`src/rtl/seq_multiplier_if.sv`:
```
// seq_multiplier_if
// Groups the request/response signals of the sequential multiplier.
//   start   : operation request, sampled on the rising clock edge
//   a, b    : W-bit unsigned multiplicand / multiplier
//   busy    : high while an operation is iterating
//   done    : one-cycle completion strobe
//   product : 2W-bit registered result of the last completed operation
// The master modport is the requester; the slave modport is the multiplier.
interface seq_multiplier_if #(parameter int W = 4);
  logic             start;
  logic [W-1:0]     a;
  logic [W-1:0]     b;
  logic             busy;
  logic             done;
  logic [2*W-1:0]   product;

  modport master (output start, a, b, input busy, done, product);
  modport slave  (input start, a, b, output busy, done, product);
endinterface

```
`src/rtl/seq_multiplier.sv`:
```
// seq_multiplier
// Unsigned shift-add multiplier, one partial product per clock.
//   clk   : single clock, all state updates on the rising edge
//   reset : synchronous, active-high; returns to IDLE and clears all registers
//   bus   : seq_multiplier_if slave (start, a, b in; busy, done, product out)
// Sequence: IDLE accepts start, RUN iterates W times, DONE pulses done for
// one cycle and falls back to IDLE. The result is ready W edges after the
// accepting edge, so a continuously held start yields one operation every
// W+2 cycles.
module seq_multiplier #(
  parameter int W = 4
) (
  input  logic clk,
  input  logic reset,
  seq_multiplier_if.slave bus
);

  localparam int CW = $clog2(W + 1);
  localparam logic [CW-1:0] LAST = CW'(W - 1);

  typedef enum logic [1:0] {
    IDLE = 2'd0,
    RUN  = 2'd1,
    DONE = 2'd2
  } state_t;

  state_t           state;
  logic [W-1:0]     m;
  logic [W-1:0]     acc;
  logic [W-1:0]     q;
  logic [CW-1:0]    count;
  logic [2*W-1:0]   product;

  logic [W:0]       sum;
  logic             carry;
  logic [W-1:0]     acc_next;
  logic [W-1:0]     q_next;

  // One iteration: conditionally add M into ACC as a (W+1)-bit sum, then
  // shift {carry, ACC, Q} right by one with 0 entering the carry slot.
  // The carry is consumed by the same shift, so after every edge the stored
  // carry would be 0; it is therefore kept combinational only.
  always_comb begin
    sum      = {1'b0, acc} + (q[0] ? {1'b0, m} : {(W+1){1'b0}});
    carry    = sum[W];
    acc_next = {carry, sum[W-1:1]};
    q_next   = {sum[0], q[W-1:1]};
  end

  // Control FSM and datapath registers. Reset wins over everything; start is
  // only looked at in IDLE, so RUN/DONE ignore further requests.
  always_ff @(posedge clk) begin
    if (reset) begin
      state   <= IDLE;
      m       <= '0;
      acc     <= '0;
      q       <= '0;
      count   <= '0;
      product <= '0;
    end else begin
      case (state)
        IDLE: begin
          if (bus.start) begin
            m     <= bus.a;
            q     <= bus.b;
            acc   <= '0;
            count <= '0;
            state <= RUN;
          end
        end
        RUN: begin
          acc   <= acc_next;
          q     <= q_next;
          count <= count + 1'b1;
          // The W-th iteration publishes the post-shift {ACC, Q} directly.
          if (count == LAST) begin
            product <= {acc_next, q_next};
            state   <= DONE;
          end
        end
        DONE: begin
          state <= IDLE;
        end
        default: begin
          state <= IDLE;
        end
      endcase
    end
  end

  assign bus.busy    = (state == RUN);
  assign bus.done    = (state == DONE);
  assign bus.product = product;

endmodule

```
`src/flat_wrapper.sv`:
```
// flat-port wrapper written by rule: the top's interface ports become plain ports
module seq_multiplier_flat 
#(
  parameter int W = 4
)
  (clk, reset, bus_start, bus_a, bus_b, bus_busy, bus_done, bus_product);
  seq_multiplier_if #(.W(W)) bus_i ();
  input  logic clk;
  input  logic reset;
  input wire logic [$bits(bus_i.start)-1:0] bus_start;
  input wire logic [$bits(bus_i.a)-1:0] bus_a;
  input wire logic [$bits(bus_i.b)-1:0] bus_b;
  output wire logic [$bits(bus_i.busy)-1:0] bus_busy;
  output wire logic [$bits(bus_i.done)-1:0] bus_done;
  output wire logic [$bits(bus_i.product)-1:0] bus_product;
  assign bus_i.start = bus_start;
  assign bus_i.a = bus_a;
  assign bus_i.b = bus_b;
  assign bus_busy = bus_i.busy;
  assign bus_done = bus_i.done;
  assign bus_product = bus_i.product;
  seq_multiplier #(.W(W)) u_core (.clk(clk), .reset(reset), .bus(bus_i));
endmodule
```
`config.mk`:
```
export PLATFORM = ihp-sg13g2
export DESIGN_NAME = seq_multiplier_flat
export DESIGN_NICKNAME = d
export VERILOG_FILES = /design/src/rtl/seq_multiplier_if.sv /design/src/rtl/seq_multiplier.sv /design/src/flat_wrapper.sv
export SDC_FILE = /design/constraint.sdc
export NUM_CORES = 1
export LEC_CHECK = 0
export ABC_AREA = 1
export BUFFER_PORTS_ARGS = -buffer_cell sg13g2_buf_2
export CELL_PAD_IN_SITES_DETAIL_PLACEMENT = 1
export CELL_PAD_IN_SITES_GLOBAL_PLACEMENT = 1
export CORE_MARGIN = 22
export CORE_UTILIZATION = 47
export CTS_CLUSTER_SIZE = 5
export DETAILED_ROUTE_END_ITERATION = 10
export PLACE_DENSITY_LB_ADDON = 0.1
export SETUP_SLACK_MARGIN = 0.02
export SLEW_MARGIN = 20
export SYNTH_ARGS = -nofsm -noshare
export SYNTH_HDL_FRONTEND = slang
export SYNTH_SLANG_ARGS = --single-unit
```
`constraint.sdc`:
```
create_clock -name clk -period 1.95 [get_ports clk]
set_clock_uncertainty 0.2 [all_clocks]
set_input_delay 0.195 -clock clk [delete_from_list [all_inputs] [get_ports clk]]
set_output_delay 0.195 -clock clk [all_outputs]
set_load 0.005 [all_outputs]
```
`ihp-sg13g2_excerpts/config.mk`:
```
# Some lines of ihp-sg13g2/config.mk
# The design's config.mk overrides what is set with ?=.
export DONT_USE_CELLS += \
sg13g2_lgcp_1 \
sg13g2_sighold \
sg13g2_slgcp_1 \
sg13g2_dfrbp_2
export IO_PLACER_V ?= Metal2
export IO_PLACER_H ?= Metal3
export MIN_ROUTING_LAYER    ?= Metal2
export MAX_ROUTING_LAYER    ?= Metal5
```
`ihp-sg13g2_excerpts/tech.lef`:
```
# Some lines of ihp-sg13g2/lef/sg13g2_tech.lef
LAYER Metal1
  TYPE ROUTING ;
  DIRECTION HORIZONTAL ;
  PITCH 0.42 ;
  WIDTH 0.16 ;
END Metal1
LAYER Metal2
  TYPE ROUTING ;
  DIRECTION VERTICAL ;
  PITCH 0.48 ;
  WIDTH 0.20 ;
END Metal2
LAYER Metal3
  TYPE ROUTING ;
  DIRECTION HORIZONTAL ;
  PITCH 0.42 ;
  WIDTH 0.20 ;
END Metal3
LAYER Metal4
  TYPE ROUTING ;
  DIRECTION VERTICAL ;
  PITCH 0.48 ;
  WIDTH 0.20 ;
END Metal4
LAYER Metal5
  TYPE ROUTING ;
  DIRECTION HORIZONTAL ;
  PITCH 0.42 ;
  WIDTH 0.20 ;
END Metal5
# Some lines of ihp-sg13g2/lef/sg13g2_stdcell.lef
SITE CoreSite
  CLASS CORE ;
  SIZE 0.48 BY 3.78 ;
END CoreSite
```
`ihp-sg13g2_excerpts/setRC.tcl`:
```
# Some lines of ihp-sg13g2/setRC.tcl
# Resistance in kohm and capacitance in pF, per um of wire. Final timing uses extracted values instead.
set_layer_rc -layer Metal2 -resistance 2.53519E-03 -capacitance 1.69121E-04
set_layer_rc -layer Metal3 -resistance 1.54329E-03 -capacitance 1.82832E-04
set_layer_rc -layer Metal4 -resistance 6.31424E-04 -capacitance 1.66454E-04
set_layer_rc -layer Metal5 -resistance 6.84051E-04 -capacitance 8.57431E-05
set_wire_rc -signal -resistance 2.07259E-03 -capacitance 1.73072E-04
set_wire_rc -clock -resistance 2.48603E-03 -capacitance 1.44812E-04
```
`ihp-sg13g2_excerpts/cells.lib`:
```
/* Excerpt of the cell library that the flow read, with its values unchanged. Cells: for some kinds
   of gate, the type with the most instances after synthesis (run 1). It also covers part of the
   worst setup path after synthesis (run 1). Some of that path's arcs have their delay table, in
   full. Further tables are examples, with their first few index points only. Other cells,
   attributes and tables are omitted. */
/* ihp-sg13g2/lib/sg13g2_stdcell_typ_1p20V_25C.lib */
library (sg13g2_stdcell_typ_1p20V_25C) {
  delay_model : table_lookup;
  capacitive_load_unit (1,pf);
  leakage_power_unit : "1pW";
  time_unit : "1ns";
  voltage_unit : "1V";
  nom_temperature : 25;
  nom_voltage : 1.2;
  operating_conditions (sg13g2_stdcell_typ_1p20V_25C) {
    process : 1;
    temperature : 25;
    voltage : 1.2;
  }
  power_lut_template (POWER_7x7ds1) {
    variable_1 : input_transition_time;
    variable_2 : total_output_net_capacitance;
  }
  lu_table_template (TIMING_DELAY_7x7ds1) {
    variable_1 : input_net_transition;
    variable_2 : total_output_net_capacitance;
  }
  power_lut_template (passive_POWER_7x1ds1) {
    variable_1 : input_transition_time;
  }
  cell (sg13g2_a21oi_1) {
    area : 9.072;
    cell_leakage_power : 114.477;
    pin (Y) {
      direction : "output";
      function : "!((A1*A2)+B1)";
      max_capacitance : 0.3;
      timing () {
        related_pin : "A1";
        timing_sense : negative_unate;
        timing_type : combinational;
        cell_rise (TIMING_DELAY_7x7ds1) {
          index_1 ("0.0186, 0.0966, 0.174, 0.3294, 0.6408, 1.263, 2.5074");
          index_2 ("0.001, 0.0234, 0.039, 0.0648, 0.108, 0.18, 0.3");
          values ( \
            "0.0469102, 0.178703, 0.268736, 0.417645, 0.666346, 1.08112, 1.77306", \
            "0.0726478, 0.211162, 0.301619, 0.450773, 0.700058, 1.11469, 1.80719", \
            "0.0867366, 0.238452, 0.33006, 0.479457, 0.728737, 1.14493, 1.8359", \
            "0.104241, 0.286579, 0.384197, 0.536899, 0.787412, 1.20277, 1.8944", \
            "0.123357, 0.362764, 0.476565, 0.644055, 0.90416, 1.32262, 2.015", \
            "0.142695, 0.469674, 0.613915, 0.814119, 1.10644, 1.5496, 2.25152", \
            "0.167298, 0.610371, 0.806202, 1.06678, 1.42268, 1.93598, 2.69387" \
          );
        }
      }
      internal_power () {
        related_pin : "B1";
        rise_power (POWER_7x7ds1) {
          index_1 ("0.0186, 0.0966, 0.174");
          index_2 ("0.001, 0.0234, 0.039");
          values ( \
            "0.00220478, 0.00264468, 0.0026041", \
            "0.00214634, 0.00240001, 0.00244723", \
            "0.00229774, 0.00232475, 0.00238325" \
          );
        }
      }
    }
    pin (A1) {
      direction : "input";
      capacitance : 0.00301392;
    }
    pin (A2) {
      direction : "input";
      capacitance : 0.00304949;
    }
    pin (B1) {
      direction : "input";
      capacitance : 0.00287829;
    }
  }
  cell (sg13g2_dfrbpq_1) {
    area : 48.9888;
    cell_leakage_power : 510.516;
    pin (Q) {
      direction : "output";
      function : "IQ";
      max_capacitance : 0.3;
    }
    pin (CLK) {
      direction : "input";
      capacitance : 0.00276968;
      internal_power () {
        rise_power (passive_POWER_7x1ds1) {
          index_1 ("0.0186, 0.0966, 0.174");
          values ( \
            "0.0110468, 0.0106605, 0.0106869" \
          );
        }
      }
    }
    pin (D) {
      direction : "input";
      capacitance : 0.00141962;
    }
    pin (RESET_B) {
      direction : "input";
      capacitance : 0.00508666;
    }
    ff (IQ,IQN) {
      clear : "RESET_B'";
      clocked_on : "CLK";
      next_state : "D";
    }
  }
  cell (sg13g2_inv_1) {
    area : 5.4432;
    cell_leakage_power : 63.0032;
    pin (Y) {
      direction : "output";
      function : "!(A)";
      max_capacitance : 0.3;
    }
    pin (A) {
      direction : "input";
      capacitance : 0.00286745;
    }
  }
  cell (sg13g2_nand2_1) {
    area : 7.2576;
    cell_leakage_power : 81.2456;
    pin (Y) {
      direction : "output";
      function : "!(A*B)";
      max_capacitance : 0.3;
    }
    pin (A) {
      direction : "input";
      capacitance : 0.00288593;
    }
    pin (B) {
      direction : "input";
      capacitance : 0.00297812;
    }
  }
  cell (sg13g2_nand3_1) {
    area : 9.072;
    pin (Y) {
      direction : "output";
      function : "!(A*B*C)";
      max_capacitance : 0.3;
      timing () {
        related_pin : "B";
        timing_sense : negative_unate;
        timing_type : combinational;
        cell_fall (TIMING_DELAY_7x7ds1) {
          index_1 ("0.0186, 0.0966, 0.174, 0.3294, 0.6408, 1.263, 2.5074");
          index_2 ("0.001, 0.0234, 0.039, 0.0648, 0.108, 0.18, 0.3");
          values ( \
            "0.0533148, 0.188643, 0.281644, 0.435409, 0.692412, 1.12095, 1.83511", \
            "0.0793009, 0.223065, 0.316535, 0.470481, 0.727995, 1.15692, 1.87092", \
            "0.0964369, 0.254611, 0.349713, 0.504202, 0.761771, 1.19054, 1.9057", \
            "0.119542, 0.308527, 0.411013, 0.569884, 0.82877, 1.25777, 1.97299", \
            "0.151558, 0.395689, 0.514605, 0.689952, 0.960926, 1.39386, 2.10871", \
            "0.19783, 0.52577, 0.675432, 0.886294, 1.19177, 1.65365, 2.38264", \
            "0.268195, 0.709684, 0.911292, 1.18024, 1.55747, 2.09096, 2.88425" \
          );
        }
      }
    }
    pin (A) {
      direction : "input";
      capacitance : 0.00287977;
    }
    pin (B) {
      direction : "input";
      capacitance : 0.00300949;
    }
    pin (C) {
      direction : "input";
      capacitance : 0.00297917;
    }
  }
  cell (sg13g2_o21ai_1) {
    area : 9.072;
    cell_leakage_power : 126.64;
    pin (Y) {
      direction : "output";
      function : "!((A1+A2)*B1)";
      max_capacitance : 0.3;
    }
    pin (A1) {
      direction : "input";
      capacitance : 0.00337155;
    }
    pin (A2) {
      direction : "input";
      capacitance : 0.0033406;
    }
    pin (B1) {
      direction : "input";
      capacitance : 0.00320963;
    }
  }
}
```
# == Yosys cells after proc, flatten, opt, wreduce, memory -nomap -nowiden ==
# Cells that the tools add are included.
# totals
ff_bits,25
inputBits,11
wordCells,29
# op_classes
addsub,2
muxes,10
n_reduce_logical,6
eq_ne,5
# op_table
cell,n
4-bit case mux with 2 select lines,2
4-bit two-way mux,3
2-bit AND reduction,4
3-bit case mux with 2 select lines,1
4-bit by 5-bit adder with 5-bit output,1
2-bit two-way mux,2
2-bit case mux with 2 select lines,1
3-bit by 1-bit adder with 3-bit output (second input constant),1
3-bit by 2-bit == test with 1-bit output (second input constant),1
3-bit two-way mux,1
2-bit by 1-bit == test with 1-bit output (second input constant),1
2-bit == test (second input constant),1
2-bit logical NOT,1
2-bit by 1-bit inequality test with 1-bit output (second input constant),1
2-bit inequality test (second input constant),1
2-bit nonzero test,1

# == Logic depth before layout (Yosys ltp) ==
# Gate-level depths: netlist (run 1).
# depth
word_depth,3
depth_mapped,8
depth_no_buf,8

# == Worst setup path before layout (run 1) ==
# No wires, ideal clock.
# synth_timing
kind,register -> register
startpoint,register u_core.q[0]
endpoint,register u_core.acc[2]
n_path_buf,1
arrival_ns,0.789
path_stages_with_launch,8
path_slack_ns,0.834
synth_period_minus_slack_ns,1.116
path_cell_list,dfrbpq_1 -> buf_8 -> nand3_1 -> o21ai_1 -> nand2_2 -> nand3_1 -> nand3_1 -> a21oi_1
# synth_between
elab_chain_cells,3
# synth_lines
element,line,text
"start, declared",seq_multiplier.sv:30,logic [W-1:0] q;
"start signal, assigned",seq_multiplier.sv:65,q <= bus.b;
"start signal, assigned",seq_multiplier.sv:73,q <= q_next;
4-bit two-way mux,seq_multiplier.sv:44,"sum = {1'b0, acc} + (q[0] ? {1'b0, m} : {(W+1){1'b0}});"
4-bit by 5-bit adder with 5-bit output,seq_multiplier.sv:44,
4-bit case mux with 2 select lines,seq_multiplier.sv:61,case (state)
"end signal, assigned",seq_multiplier.sv:72,acc <= acc_next;
"end, declared",seq_multiplier.sv:29,logic [W-1:0] acc;
# No other way between the ends.
# A chain may end at the register's enable or synchronous reset.

# == Final worst setup path (run 1) ==
# layout_timing
startpoint,register u_core.q[0]
endpoint,register u_core.acc[3]
# Same word-level chain as after synthesis.

# == Cells and area after synthesis (run 1), for the excerpt's cell types ==
# synth_cells_by_type
cell_type,n,area_um2
dfrbpq_1,25,1224.7
a21oi_1,22,199.6
inv_1,18,98.0
o21ai_1,17,154.2
nand2_1,16,116.1
nand3_1,12,108.9
other types (14),31,306.6
all cells,141,2208.0

# == Slew, load and delay along the worst setup path after synthesis (run 1) ==
# No wires, ideal clock.
# synth_path_start
kind,register -> register
launch_clock_arrival_ns,0.0000
# synth_path_arcs
cell_type,pins,edges,input_slew_ns,output_load_pF,arc_delay_ns,out_arrival_ns
dfrbpq_1,CLK to Q,rise to rise,0.0000,0.0087,0.1698,0.1698
buf_8,A to X,rise to rise,0.0467,0.0268,0.0797,0.2494
nand3_1,A to Y,rise to fall,0.0281,0.0089,0.0954,0.3448
o21ai_1,A1 to Y,fall to rise,0.0985,0.0109,0.1669,0.5117
nand2_2,A to Y,rise to fall,0.1461,0.0085,0.0787,0.5904
nand3_1,A to Y,fall to rise,0.0588,0.0062,0.0550,0.6454
nand3_1,B to Y,rise to fall,0.0601,0.0030,0.0799,0.7253
a21oi_1,A1 to Y,fall to rise,0.0616,0.0014,0.0636,0.7889
# synth_path_end
arrival_ns,0.7889
required_time_ns,1.6233
path_slack_ns,0.8344

==> run summary, run 1 <==
The flow ran to the end, and the final reports show no timing, DRC or antenna violations. The area of the core region came out at between 4000 and 5000 um2. The share of post-route cells with drive strength above 1 came out at 0.166.

The max-fanout violation count came to 0. VDD sags by at most 2.45 mV. The clock tree from TritonCTS is done.

At the worst endpoint, the required time is 1.85 ns. The total global routing overflow came out at 0. The path class of the tightest hold or removal check is in2reg. The mean instance size in the synthesized netlist came out at about 16 um2. Compared with the post-synthesis result, the final layout area differs by 22.1%. For this run, the leading register cell type out of synthesis is dfrbpq_1. The number of different library cells used by synthesis comes to 20. The worst-case headroom to the max-slew limit came out at 0.912. The number of setup violations in the final report came out at 0. Along the worst hold path, the cell count comes to 3. The count of antenna-violating nets left after detailed routing is 0. For hold timing, the worst endpoint is u_core.q[0]. The number of tap cells added at floorplan came out at 0. The pin slew with the least headroom to its limit is 0.221 ns. Of the synthesized area, sequential elements account for 0.555. The routed wire length is 4.37 mm. In this run the worst path has a maximum fanout of 5.

Setup repair after global routing left no endpoint under its margin. STA classifies the critical path startpoint as a flip-flop. The I/O pin count is 21. Dividing the detail-routed wire length by the instance count gives 21.9 um. The clock latency reported for the late side of the worst-skew pair is roughly 0.21 ns. Data arrives at the worst endpoint at 1.23 ns. The final-report hold violation count came out at 0.

The number of DRC violations after detailed routing is 0. The startpoint identified for the worst register-to-register timing path is u_core.q[0]. The start point of the critical path is u_core.q[0].

The accumulated negative setup slack is 0 ns. The fraction of the cycle the final worst path needs is 0.686. The floorplan has 17 rows. The die is 113 um wide. The post-CTS setup repair buffer count came out at 0. The count of buffers inserted at the top-level ports came out at 20. The static leakage came out at a little over 90 nW. The die boundary height is between 100 and 150 um. The number of warnings printed during yosys synthesis came out at 1. The clock period could shrink to 1.34 ns. The number of fillers in the final layout is 320. In this run the critical register-to-register path is captured at u_core.acc[3]. By startpoint and endpoint, the worst setup path is classified as reg2reg. The H-tree was split into 2 levels.

The path depth of the worst reg2reg path came out at 7. The total via count after detailed routing came out at 1048. The number of pins with negative max-slew slack in the final report came to 0. The number of nets in the layout is 209. Buffers inserted during clock tree synthesis total 5. The overall track demand over capacity in global routing is 0.0508. The launch point of the worst hold path is bus_b[0]. The HPWL after detailed placement is 3.48 mm.

CTS saw 25 sinks. The number of buffers and inverters on the critical path is 1. Traced cell by cell, the critical path runs through buf_1 -> nand3_1 -> nor2b_1 -> nand2_2 -> nand3_1 -> nand3_1 -> a21oi_1. The setup slack on the worst flop-to-flop path came out at 0.61 ns.

The number of antenna violations at the first check in global routing is 0. The slowest stage of the critical path is the dfrbpq_1 cell. The count of mapped cells out of synthesis is 141. The number of global-route vias before repair came out at approximately 1100.

The most used cell along the critical path is nand3_1. The clock-pin slew reported for the worst setup and hold paths after clock tree synthesis is approximately 0.08 ns. In this run the power density over the cells is 349 nW/um2. The post-layout total power came out at 0.942 mW. The number of antenna diodes in the final layout is 0. The first global-routing pass estimated just under 7 mm of wire. The buffer depth of the longest clock path came out at 2. The final weighted congestion in routability-driven placement is 0.498.

The post-synthesis cell area came out at 2210 um2. The number of DRC markers in iteration 0 is 88. Among cell families on the critical path, the largest total delay comes from simple AND/OR/NAND/NOR gates. The maximum achievable frequency came out at roughly 750 MHz. The maximum single-stage delay on the critical path came out at 0.25 ns.

For this configuration, the core starts out at a cell density of 0.504. The cell at the root of the clock tree is buf_2. The floorplan step defined a die boundary enclosing about 13000 um2. The average vias per placed instance came out at 5.27. The number of search-and-repair iterations in the first detailed-routing pass came out at 4. The register bit count reported by yosys is 25. Leaving out fill and tap cells, the most frequent cells in the layout are 25 x buf_2, 25 x dfrbpq_1, 25 x tiehi. Entering global routing, the biggest net connects 9 pins. The count of max-cap constraint violations is 0. STA classifies the critical path endpoint as a flip-flop.
[kinds of logic (layout without fill, tap and decap cells)]
| kind of cell | count (synthesis) | after routing | synth area share |
|---|---|---|---|
| compound gates | 43 | 43 | 0.183 |
| xor+xnor | 3 | 3 | 0.0197 |
| buf+inv | 28 | 62 | 0.0855 |
| flops | 25 | 25 | 0.555 |
| other cells | 1 | 25 | 0.00329 |
| simple gates | 41 | 41 | 0.154 |
[report_power, final]
group	switching [mW]	internal (mW)
combinational	0.0378	0.0232
clock	0.111	0.0563
sequential	0.00830	0.705
total	0.157	0.785
[area by class of cell]
type	count	area, um2	area share
multi-input combinational	87	787	0.292
timing repair buffer	32	314	0.116
inverter	22	127	0.0471
sequential	25	1220	0.454
clock inverter	3	16.3	0.00606
tie	25	181	0.0673
clock buffer	5	45.4	0.0168
[through the flow]
step / instances / setup WS, ns / hold slack, ns / util / area (um2)
after floorplan: 165 / 0.834 / 0.0761 / - / 2380
after global placement: 186 / 0.683 / 0.0815 / 0.583 / 2550
after detailed placement: 186 / 0.649 / 0.0905 / 0.583 / 2550
after CTS: 199 / 0.611 / 0.0105 / 0.616 / 2700
after global routing: 199 / 0.504 / 0.0143 / 0.616 / 2700
final: 199 / 0.613 / 0.0144 / 0.616 / 2700
[how the worst max path moves through the flow]
stage                       endpoint  depth (start not counted)
6_report               u_core.acc[3]                          7
5_1_grt        u_core.bus.product[6]                          8
4_1_cts                u_core.acc[2]                          8
3_5_place_dp   u_core.bus.product[7]                          7
3_3_place_gp             u_core.q[3]                          5
2_1_floorplan          u_core.acc[2]                          7
[registers in the layout, indices dropped and copies added (netlist names)]
| register | flops |
|---|---|
| u_core.count | 3 |
| u_core.state | 2 |
| u_core.acc | 4 |
| u_core.m | 4 |
| u_core.q | 4 |
| u_core.bus.product | 8 |
[Yosys cell counts, types with 2 or more instances]
master / instances / area share
nand3_1: 12 / 0.049
a21oi_1: 22 / 0.090
inv_2: 4 / 0.013
o21ai_1: 17 / 0.070
inv_1: 18 / 0.044
a221oi_1: 2 / 0.013
nand2_1: 16 / 0.053
nor2_1: 6 / 0.020
nor2_2: 3 / 0.015
buf_1: 4 / 0.013
a22oi_1: 2 / 0.0098
nor2b_1: 2 / 0.0082
xnor2_1: 2 / 0.013
dfrbpq_1: 25 / 0.55
[tightest hold or removal path: stages]
cell	delay [ns]
buf_2	0.06
a221oi_1	0.07
nor2_1	0.05
[routing by layer]
layer	up-vias	global-route usage	wire (um)
Metal3	9	0.0761	1770
Metal2	467	0.135	2550
Metal1	572	-	-
Metal4	0	0	48
Metal5	-	0	0
[repair_timing]
item	CTS	global route
setup endpoints to repair	0	0
endpoints found under the hold margin	6	0
resized for setup	0	0
hold buffers	5	0
Power figures use the tool's default switching activity.
==> inputs of run 2 (changes only) <==
Settings changed: ABC_AREA 1 to 0, CORE_UTILIZATION 47 to 45.
Clock period 1.95 ns to 1.4 ns, I/O delays scaled along.
==> run summary, run 2 <==
The flow ran to the end, and the final reports show no timing, DRC or antenna violations. The core region is 5310 um2. Timing would allow up to 781 MHz. The number of tap cells added at floorplan came out at 0. The peak fanout along the critical path is 6.

The accumulated negative setup slack came out at 0 ns. The total power per unit cell area is 465 nW/um2. The max-fanout violation count came out at 0.

The number of setup violations in the final report is 0. The routed length on Metal4 is between 50 and 60 um. The fraction of the cycle the final worst path needs is 0.915. The clock-pin slew reported for the worst setup and hold paths after clock tree synthesis is approximately 0.050 ns. Pin placement for this block handled 21 I/O pins. By startpoint and endpoint, the worst setup path is classified as reg2reg. The number of DRC markers in iteration 0 came out at a little over 50.

The buffer depth of the longest clock path came out at 2. The number of antenna violations at the first check in global routing came out at 0. The post-layout minimum cycle time came out at 1.28 ns.

The count of buffers inserted at the top-level ports came out at 20. More flip-flops sit in one register than any other, and that register is u_core.bus.product. The share of Yosys cell area claimed by the top area cell type is 0.496. The top cell types in the final layout, fill and taps aside, are 25 x dfrbpq_1, 25 x tiehi, 22 x nand2_1. The count of antenna-violating nets left after detailed routing is 0.

The count of max-cap constraint violations came out at 0. The class of the tightest hold or removal check is in2reg. The critical path starts at u_core.acc[0]. The number of search-and-repair iterations in the first detailed-routing pass is 4. The worst-case vdd ir drop is roughly 3.7 mV. The placed instance count came out at 204. Using the TritonRoute via totals, the vias-per-cell ratio works out to 5.71. Relative to the synthesized area, the layout overhead comes to 22.2%.

The overall track demand over capacity in global routing came out at 0.0525. The sequential share of the synthesized area is 0.496. The repair_antennas step left the layout with diodes totalling 0.

The routed wire length is just under 5 mm. The row count came out at 19. Measured against its own limit, the worst slew margin works out to 0.882. Counting the buffers created by CTS gives 5. Across all register-to-register paths, the minimum setup slack is 0.12 ns. Ranked by total cell area, the synthesized netlist is headed by dfrbpq_1 50%, nand2_1 6.5%, a21oi_1 5.1%. The final-report hold violation count came to 0. The register bit count reported by yosys came out at 25. The Metal3 routed wirelength came out at 2.05 mm. The number of different library cells in the post-synthesis netlist is 30.

The signal arrival time at the worst endpoint came out at 1.15 ns. The count of mapped cells out of synthesis is 158. Entering global routing, the biggest net connects 9 pins.

The top cell type by total area after synthesis is dfrbpq_1. The path depth of the worst reg2reg path is 5. The number of resized instances in the post-cts repair step came out at 0. The worst setup path is captured at a flip-flop.

The worst register-to-register path ends at u_core.bus.product[6]. The final weighted congestion in routability-driven placement came out at 0.510. The pin slew with the least headroom to its limit is 0.297 ns. The total number of H-tree levels is 2. The highest metal layer with signal wires is Metal4. The required arrival time at the worst endpoint came out at 1.27 ns. The number of nets in the layout is 227.

STA classifies the critical path startpoint as a flip-flop. After synthesis, the mean cell area works out to 15.6 um2. The flip-flop count of the largest register after layout came out at 8. Ranked by instance count, the synthesized netlist is headed by 25 x dfrbpq_1, 22 x nand2_1, 14 x a21oi_1. Of the cells placed in the final design, the portion with a size suffix greater than 1 is 0.157. The post-route worst hold slack is 0.0429 ns. Setup repair after global routing left no endpoint under its margin. In this run the critical register-to-register path is launched from u_core.acc[0]. The first global-routing pass estimated 8.17 mm of wire. The die area came out at 13900 um2.

The post-route Metal2 wirelength is 2.81 mm. Measured on the finished design, the core utilization comes to 0.569. The starting density of the core came out at 0.465. Detailed placement finished with a half-perimeter wire length of just under 4 mm. The capture point of the critical path is u_core.bus.product[6].

The post-CTS setup repair buffer count is 0. The number of warnings printed during yosys synthesis came out at 1. dfrbpq_1 is the most common cell in the netlist. The cell at the root of the clock tree is buf_4. The number of clock sinks came out at 25.

In the routed design, unresolved DRC markers number 0. The wire length per cell came out at 22.6 um. The number of pins with negative max-slew slack in the final report is 0. The clock latency reported for the late side of the worst-skew pair is ~0.2 ns.

The total global routing overflow came out at 0. The post-synthesis cell area is 2470 um2. The horizontal die dimension is ~120 um. The static leakage came out at 132 nW. From bottom edge to top edge, the die measures 118 um. The number of fillers in the final layout came out at around 400. The non-filler instance count after layout came out at 217. Among all flip-flop cells after synthesis, the most frequent one is dfrbpq_1.

The number of global-route vias before repair is around 1300. The total via count after detailed routing came out at 1239. TritonCTS built the clock tree.
[run 2: cell types whose count changed after synthesis, moves of 3 or more]
cell,change
nor3_2,+3
nand2_1,+6
nor2_1,+6
nor2_2,-3
o21ai_1,-4
nor3_1,+7
inv_1,-10
nand3_1,-6
nand2b_1,+6
a21oi_1,-8
a21o_1,+6
[run 2: where the power goes]
part           switching [mW]  total, mW  internal [mW]
registers              0.0162       1.00          0.987
logic                  0.0551     0.0984         0.0433
clock network           0.163      0.302          0.139
[run 2: cell type report]
cell class	instances	area [um2]	share of cell area
Timing Repair Buffer	32	321	0.106
Multi-Input combinational cell	117	1140	0.379
Clock inverter	3	16.3	0.00541
Sequential cell	25	1220	0.406
Inverter	10	58.1	0.0192
Clock buffer	5	72.6	0.0240
Tie cell	25	181	0.0601
[run 2: per-layer routing]
metal   global-route usage  up-vias
Metal1                   -      661
Metal2               0.141      567
Metal3              0.0770       11
Metal4                   0        0
Metal5                   0        -
[run 2: timing repair]
item	in CTS	in global routing
hold endpoints to repair	5	0
hold buffers	5	0
endpoints found under the setup margin	0	0
[run 2: worst max-delay path, stage by stage, from the launching register on]
cell	delay (ns)
dfrbpq_1	0.25
a21o_1	0.14
a221oi_1	0.11
nor4_1	0.26
nor4_2	0.10
nor3_2	0.10
[run 2: through the flow]
step                      power [mW]  cell area [um2]  setup slack (ns)
final                           1.40             3020             0.119
after global routing            1.46             3020            0.0347
after CTS                       1.41             3020             0.131
after detailed placement        1.11             2850             0.156
after global placement          1.10             2850             0.201
after floorplan                 1.07             2650             0.288
[run 2: cells by family (layout without fill, tap and decap cells)]
group,after synthesis,after routing,share of synthesized area
and+or+nand+nor,73,73,0.272
DFF,25,25,0.496
AOI/OAI and AO/OA,40,40,0.167
buffers and inverters,15,50,0.0382
xor gates and xnor gates,3,3,0.0176
muxes,1,1,0.00734
other,1,25,0.00294
[run 2: how the worst min path moves through the flow]
stage / start / end / depth (start not counted) / slack (ns)
finish: bus_b[3] / u_core.q[3] / 4 / 0.04
global route: bus_b[3] / u_core.q[3] / 4 / 0.05
CTS: bus_b[3] / u_core.q[3] / 4 / 0.04
detailed placement: u_core.q[2] / u_core.bus.product[1] / 2 / 0.09
global placement: u_core.bus.product[7] / u_core.bus.product[7] / 2 / 0.08
floorplan: bus_a[0] / u_core.m[0] / 2 / 0.05
==> inputs of run 3 (changes only) <==
Settings changed: ABC_AREA 0 to 1, CORE_UTILIZATION 45 to 44.
==> run summary, run 3 (synthesis results as in run 1) <==
The worst hold path passes through 5 cells. The pin slew with the least headroom to its limit came out at between 0.3 and 0.4 ns. Of the total power, the share spent switching nets is 0.161. Leaving out fill and tap cells, the most frequent cells in the layout are 25 x tiehi, 24 x dfrbpq_1, 22 x a21oi_1. The buffer depth of the longest clock path came out at 2. The number of pins with negative max-slew slack in the final report is 0. The number of nets in the layout came out at 214.

The number of buffers and inverters on the critical path came out at 3. The count of antenna-violating nets left after detailed routing is 0. The final worst slack is between 0.1 and 0.15 ns. Summed over all cells, the static leakage comes to 115 nW. Detailed placement ended at an HPWL of roughly 3.5 mm. The peak fanout along the critical path is 8. The horizontal die dimension came out at 115 um.

The number of tap cells added at floorplan is 0. The maximum single-stage delay on the critical path is 0.21 ns. The worst-case vdd ir drop is roughly 7.5 mV. The type of the worst setup path is reg2reg.

The register with the most flip-flops in the layout has 8 of them. The number of antenna violations at the first check in global routing was 0. The average vias per placed instance came out at between 5 and 6. The startpoint type of the worst setup path is a flip-flop.

The final weighted congestion in routability-driven placement is around 0.5. The number of setup violations in the final report came out at 0. The total global routing overflow came out at 0. The row count is 18. Setup repair after global routing left no endpoint under its margin. The path class of the tightest hold or removal check is in2reg.

The register containing the most flip-flops in the final layout is u_core.bus.product. Traced cell by cell, the critical path runs through inv_2 -> nor2_2 -> inv_2 -> nor2_2 -> buf_2 -> o21ai_1 -> a21oi_1. The required arrival time at the worst endpoint is 1.27 ns. The number of placed instances, taps included, is 186.

TritonCTS built the clock tree. The most common cell after layout, fill and taps aside is tiehi. The cell with the biggest individual delay on the critical path is dfrbpq_1. The number of antenna diodes in the final layout is 0.

Setup total negative slack on the finished layout was measured at 0 ns. The total net switching power is 0.225 mW. The starting density of the core is 0.460. From synthesis to final layout, the design area changed by 27.2%. The core region is 4800 um2.

The run finished with clean final reports. The post-placement cell area came out at 2560 um2. The signal arrival time at the worst endpoint came out at between 1 and 1.5 ns. The largest net degree at the start of global routing came out at 9. For this run, design rule violations remaining after detail routing come to 0.

The start point of the critical path is u_core.state[0]. Measured along the y axis, the die boundary spans around 110 um. The internal power came out at approximately 1.2 mW. The count of buffers inserted at the top-level ports came out at 20. In this run the tightest slew margin relative to its limit is 0.880. The count of max-cap constraint violations came out at 0. The total number of H-tree levels is 2. The setup slack on the worst flop-to-flop path came out at 0.13 ns. The final-report hold violation count was 0.

The share of total power dissipated in the clock network is 0.215. The routed wire length is 4.40 mm. The clock-pin slew reported for the worst setup and hold paths after clock tree synthesis is roughly 0.05 ns. The finished cells cover 2810 um2. The maximum achievable frequency came out at 787 MHz. The routed length on Metal4 is 54 um. The finished layout holds 204 standard cells, fillers aside. The number of DRC markers in iteration 0 is between 60 and 70.

The number of global-route vias before repair came out at 1132. The share of total power dissipated in combinational logic is 0.066. On the critical path the largest part of the delay comes from buffers and inverters. The number of search-and-repair iterations in the first detailed-routing pass came out at 4. The total power per unit cell area is slightly below 500 nW/um2. Measured in cells, the most critical reg-to-reg path has a length of 7. The max-fanout violation count came to 0. The I/O pin count is 21.

The total via count after detailed routing came out at roughly 1000. The fraction of the cycle the final worst path needs is 0.907. The startpoint identified for the worst hold timing path is bus_start. The post-layout minimum cycle time came out at 1.27 ns. After detailed routing, the Metal3 layer carries between 1.5 and 2 mm of wire.

For this block, wires on Metal2 add up to 2.64 mm. In the final layout, the multi-input gates occupy 787 um2. The final design utilization is 0.585. The number of fillers in the final layout came out at 353. The cell at the root of the clock tree is buf_4. The wire length per cell is 21.5 um. The critical path depth in cells is 7. The wire length of the first global-routing pass came out at ~7.0 mm. The overall track demand over capacity in global routing is 0.0503. The clock reaches the later pin of the worst-skew pair after ~0.2 ns. The worst setup path is captured at a flip-flop. The clock net in this run drives a total of 25 sinks.

The CTS buffer count is 5. Across the whole layout, storage elements account for 1230 um2. The startpoint identified for the worst register-to-register timing path is u_core.state[0]. The worst slack after detailed placement is about 0.085 ns. The highest metal layer with signal wires is Metal4. The die covers around 13000 um2. Of the cells placed in the final design, the portion with a size suffix greater than 1 is 0.181. The sequential power share is 0.720.
run 3: cell types whose count changed in the layout (fill, tap and decap cells not counted), moves of 4 or more:
cell           change
nor3_1             -7
a21o_1             -6
nand3_1            +6
o21ai_1            +4
nor2_1             -6
nand2b_1           -6
nand2_1            -6
dlygate4sd3_1      +4
a21oi_1            +8
inv_1              +9
run 3: final timing paths:
check                     endpoint
max reg2reg  u_core.bus.product[0]
min                    u_core.q[1]
min reg2reg  u_core.bus.product[3]
max          u_core.bus.product[0]
run 3: stage by stage:
stage	hold WS, ns	total power, mW
final	0.0798	1.39
after global routing	0.101	1.44
after CTS	0.0725	1.40
after detailed placement	0.0885	1.09
after global placement	0.0861	1.09
after floorplan	0.0761	1.06
run 3: area by class of cell:
type                    instances  share of cell area
flip-flops and latches         25               0.437
multi-input cells              87               0.280
tie cells                      25              0.0646
clock buffers                   5              0.0258
inverters                      22              0.0459
repair buffers                 37               0.141
clock inverters                 3             0.00581
run 3: power by group through the flow:
| stage | Combinational (mW) | Clock, mW | Sequential [mW] |
|---|---|---|---|
| after floorplan | 0.0506 | 0 | 1.01 |
| after global routing | 0.103 | 0.337 | 1.00 |
| final | 0.0914 | 0.299 | 1.00 |
| after CTS | 0.0900 | 0.309 | 1.00 |
| after detailed placement | 0.0745 | 0 | 1.02 |
| after global placement | 0.0720 | 0 | 1.01 |
run 3: per-layer routing:
metal / GRT usage / vias to the layer above
Metal1: - / 585
Metal3: 0.0701 / 10
Metal2: 0.141 / 453
Metal4: 0 / 0
Metal5: 0 / -
run 3: repair_timing:
item                                   CTS  global route
hold buffers                             9             0
resized for setup                        0             3
setup endpoints to repair                0             8
setup buffers                            0             1
endpoints found under the hold margin   13             0
run 3: worst reg2reg max path, stage delays in order (launching register included):
cell	delay [ns]
dfrbpq_1	0.21
inv_2	0.06
nor2_2	0.15
inv_2	0.08
nor2_2	0.12
buf_2	0.16
o21ai_1	0.08
a21oi_1	0.08
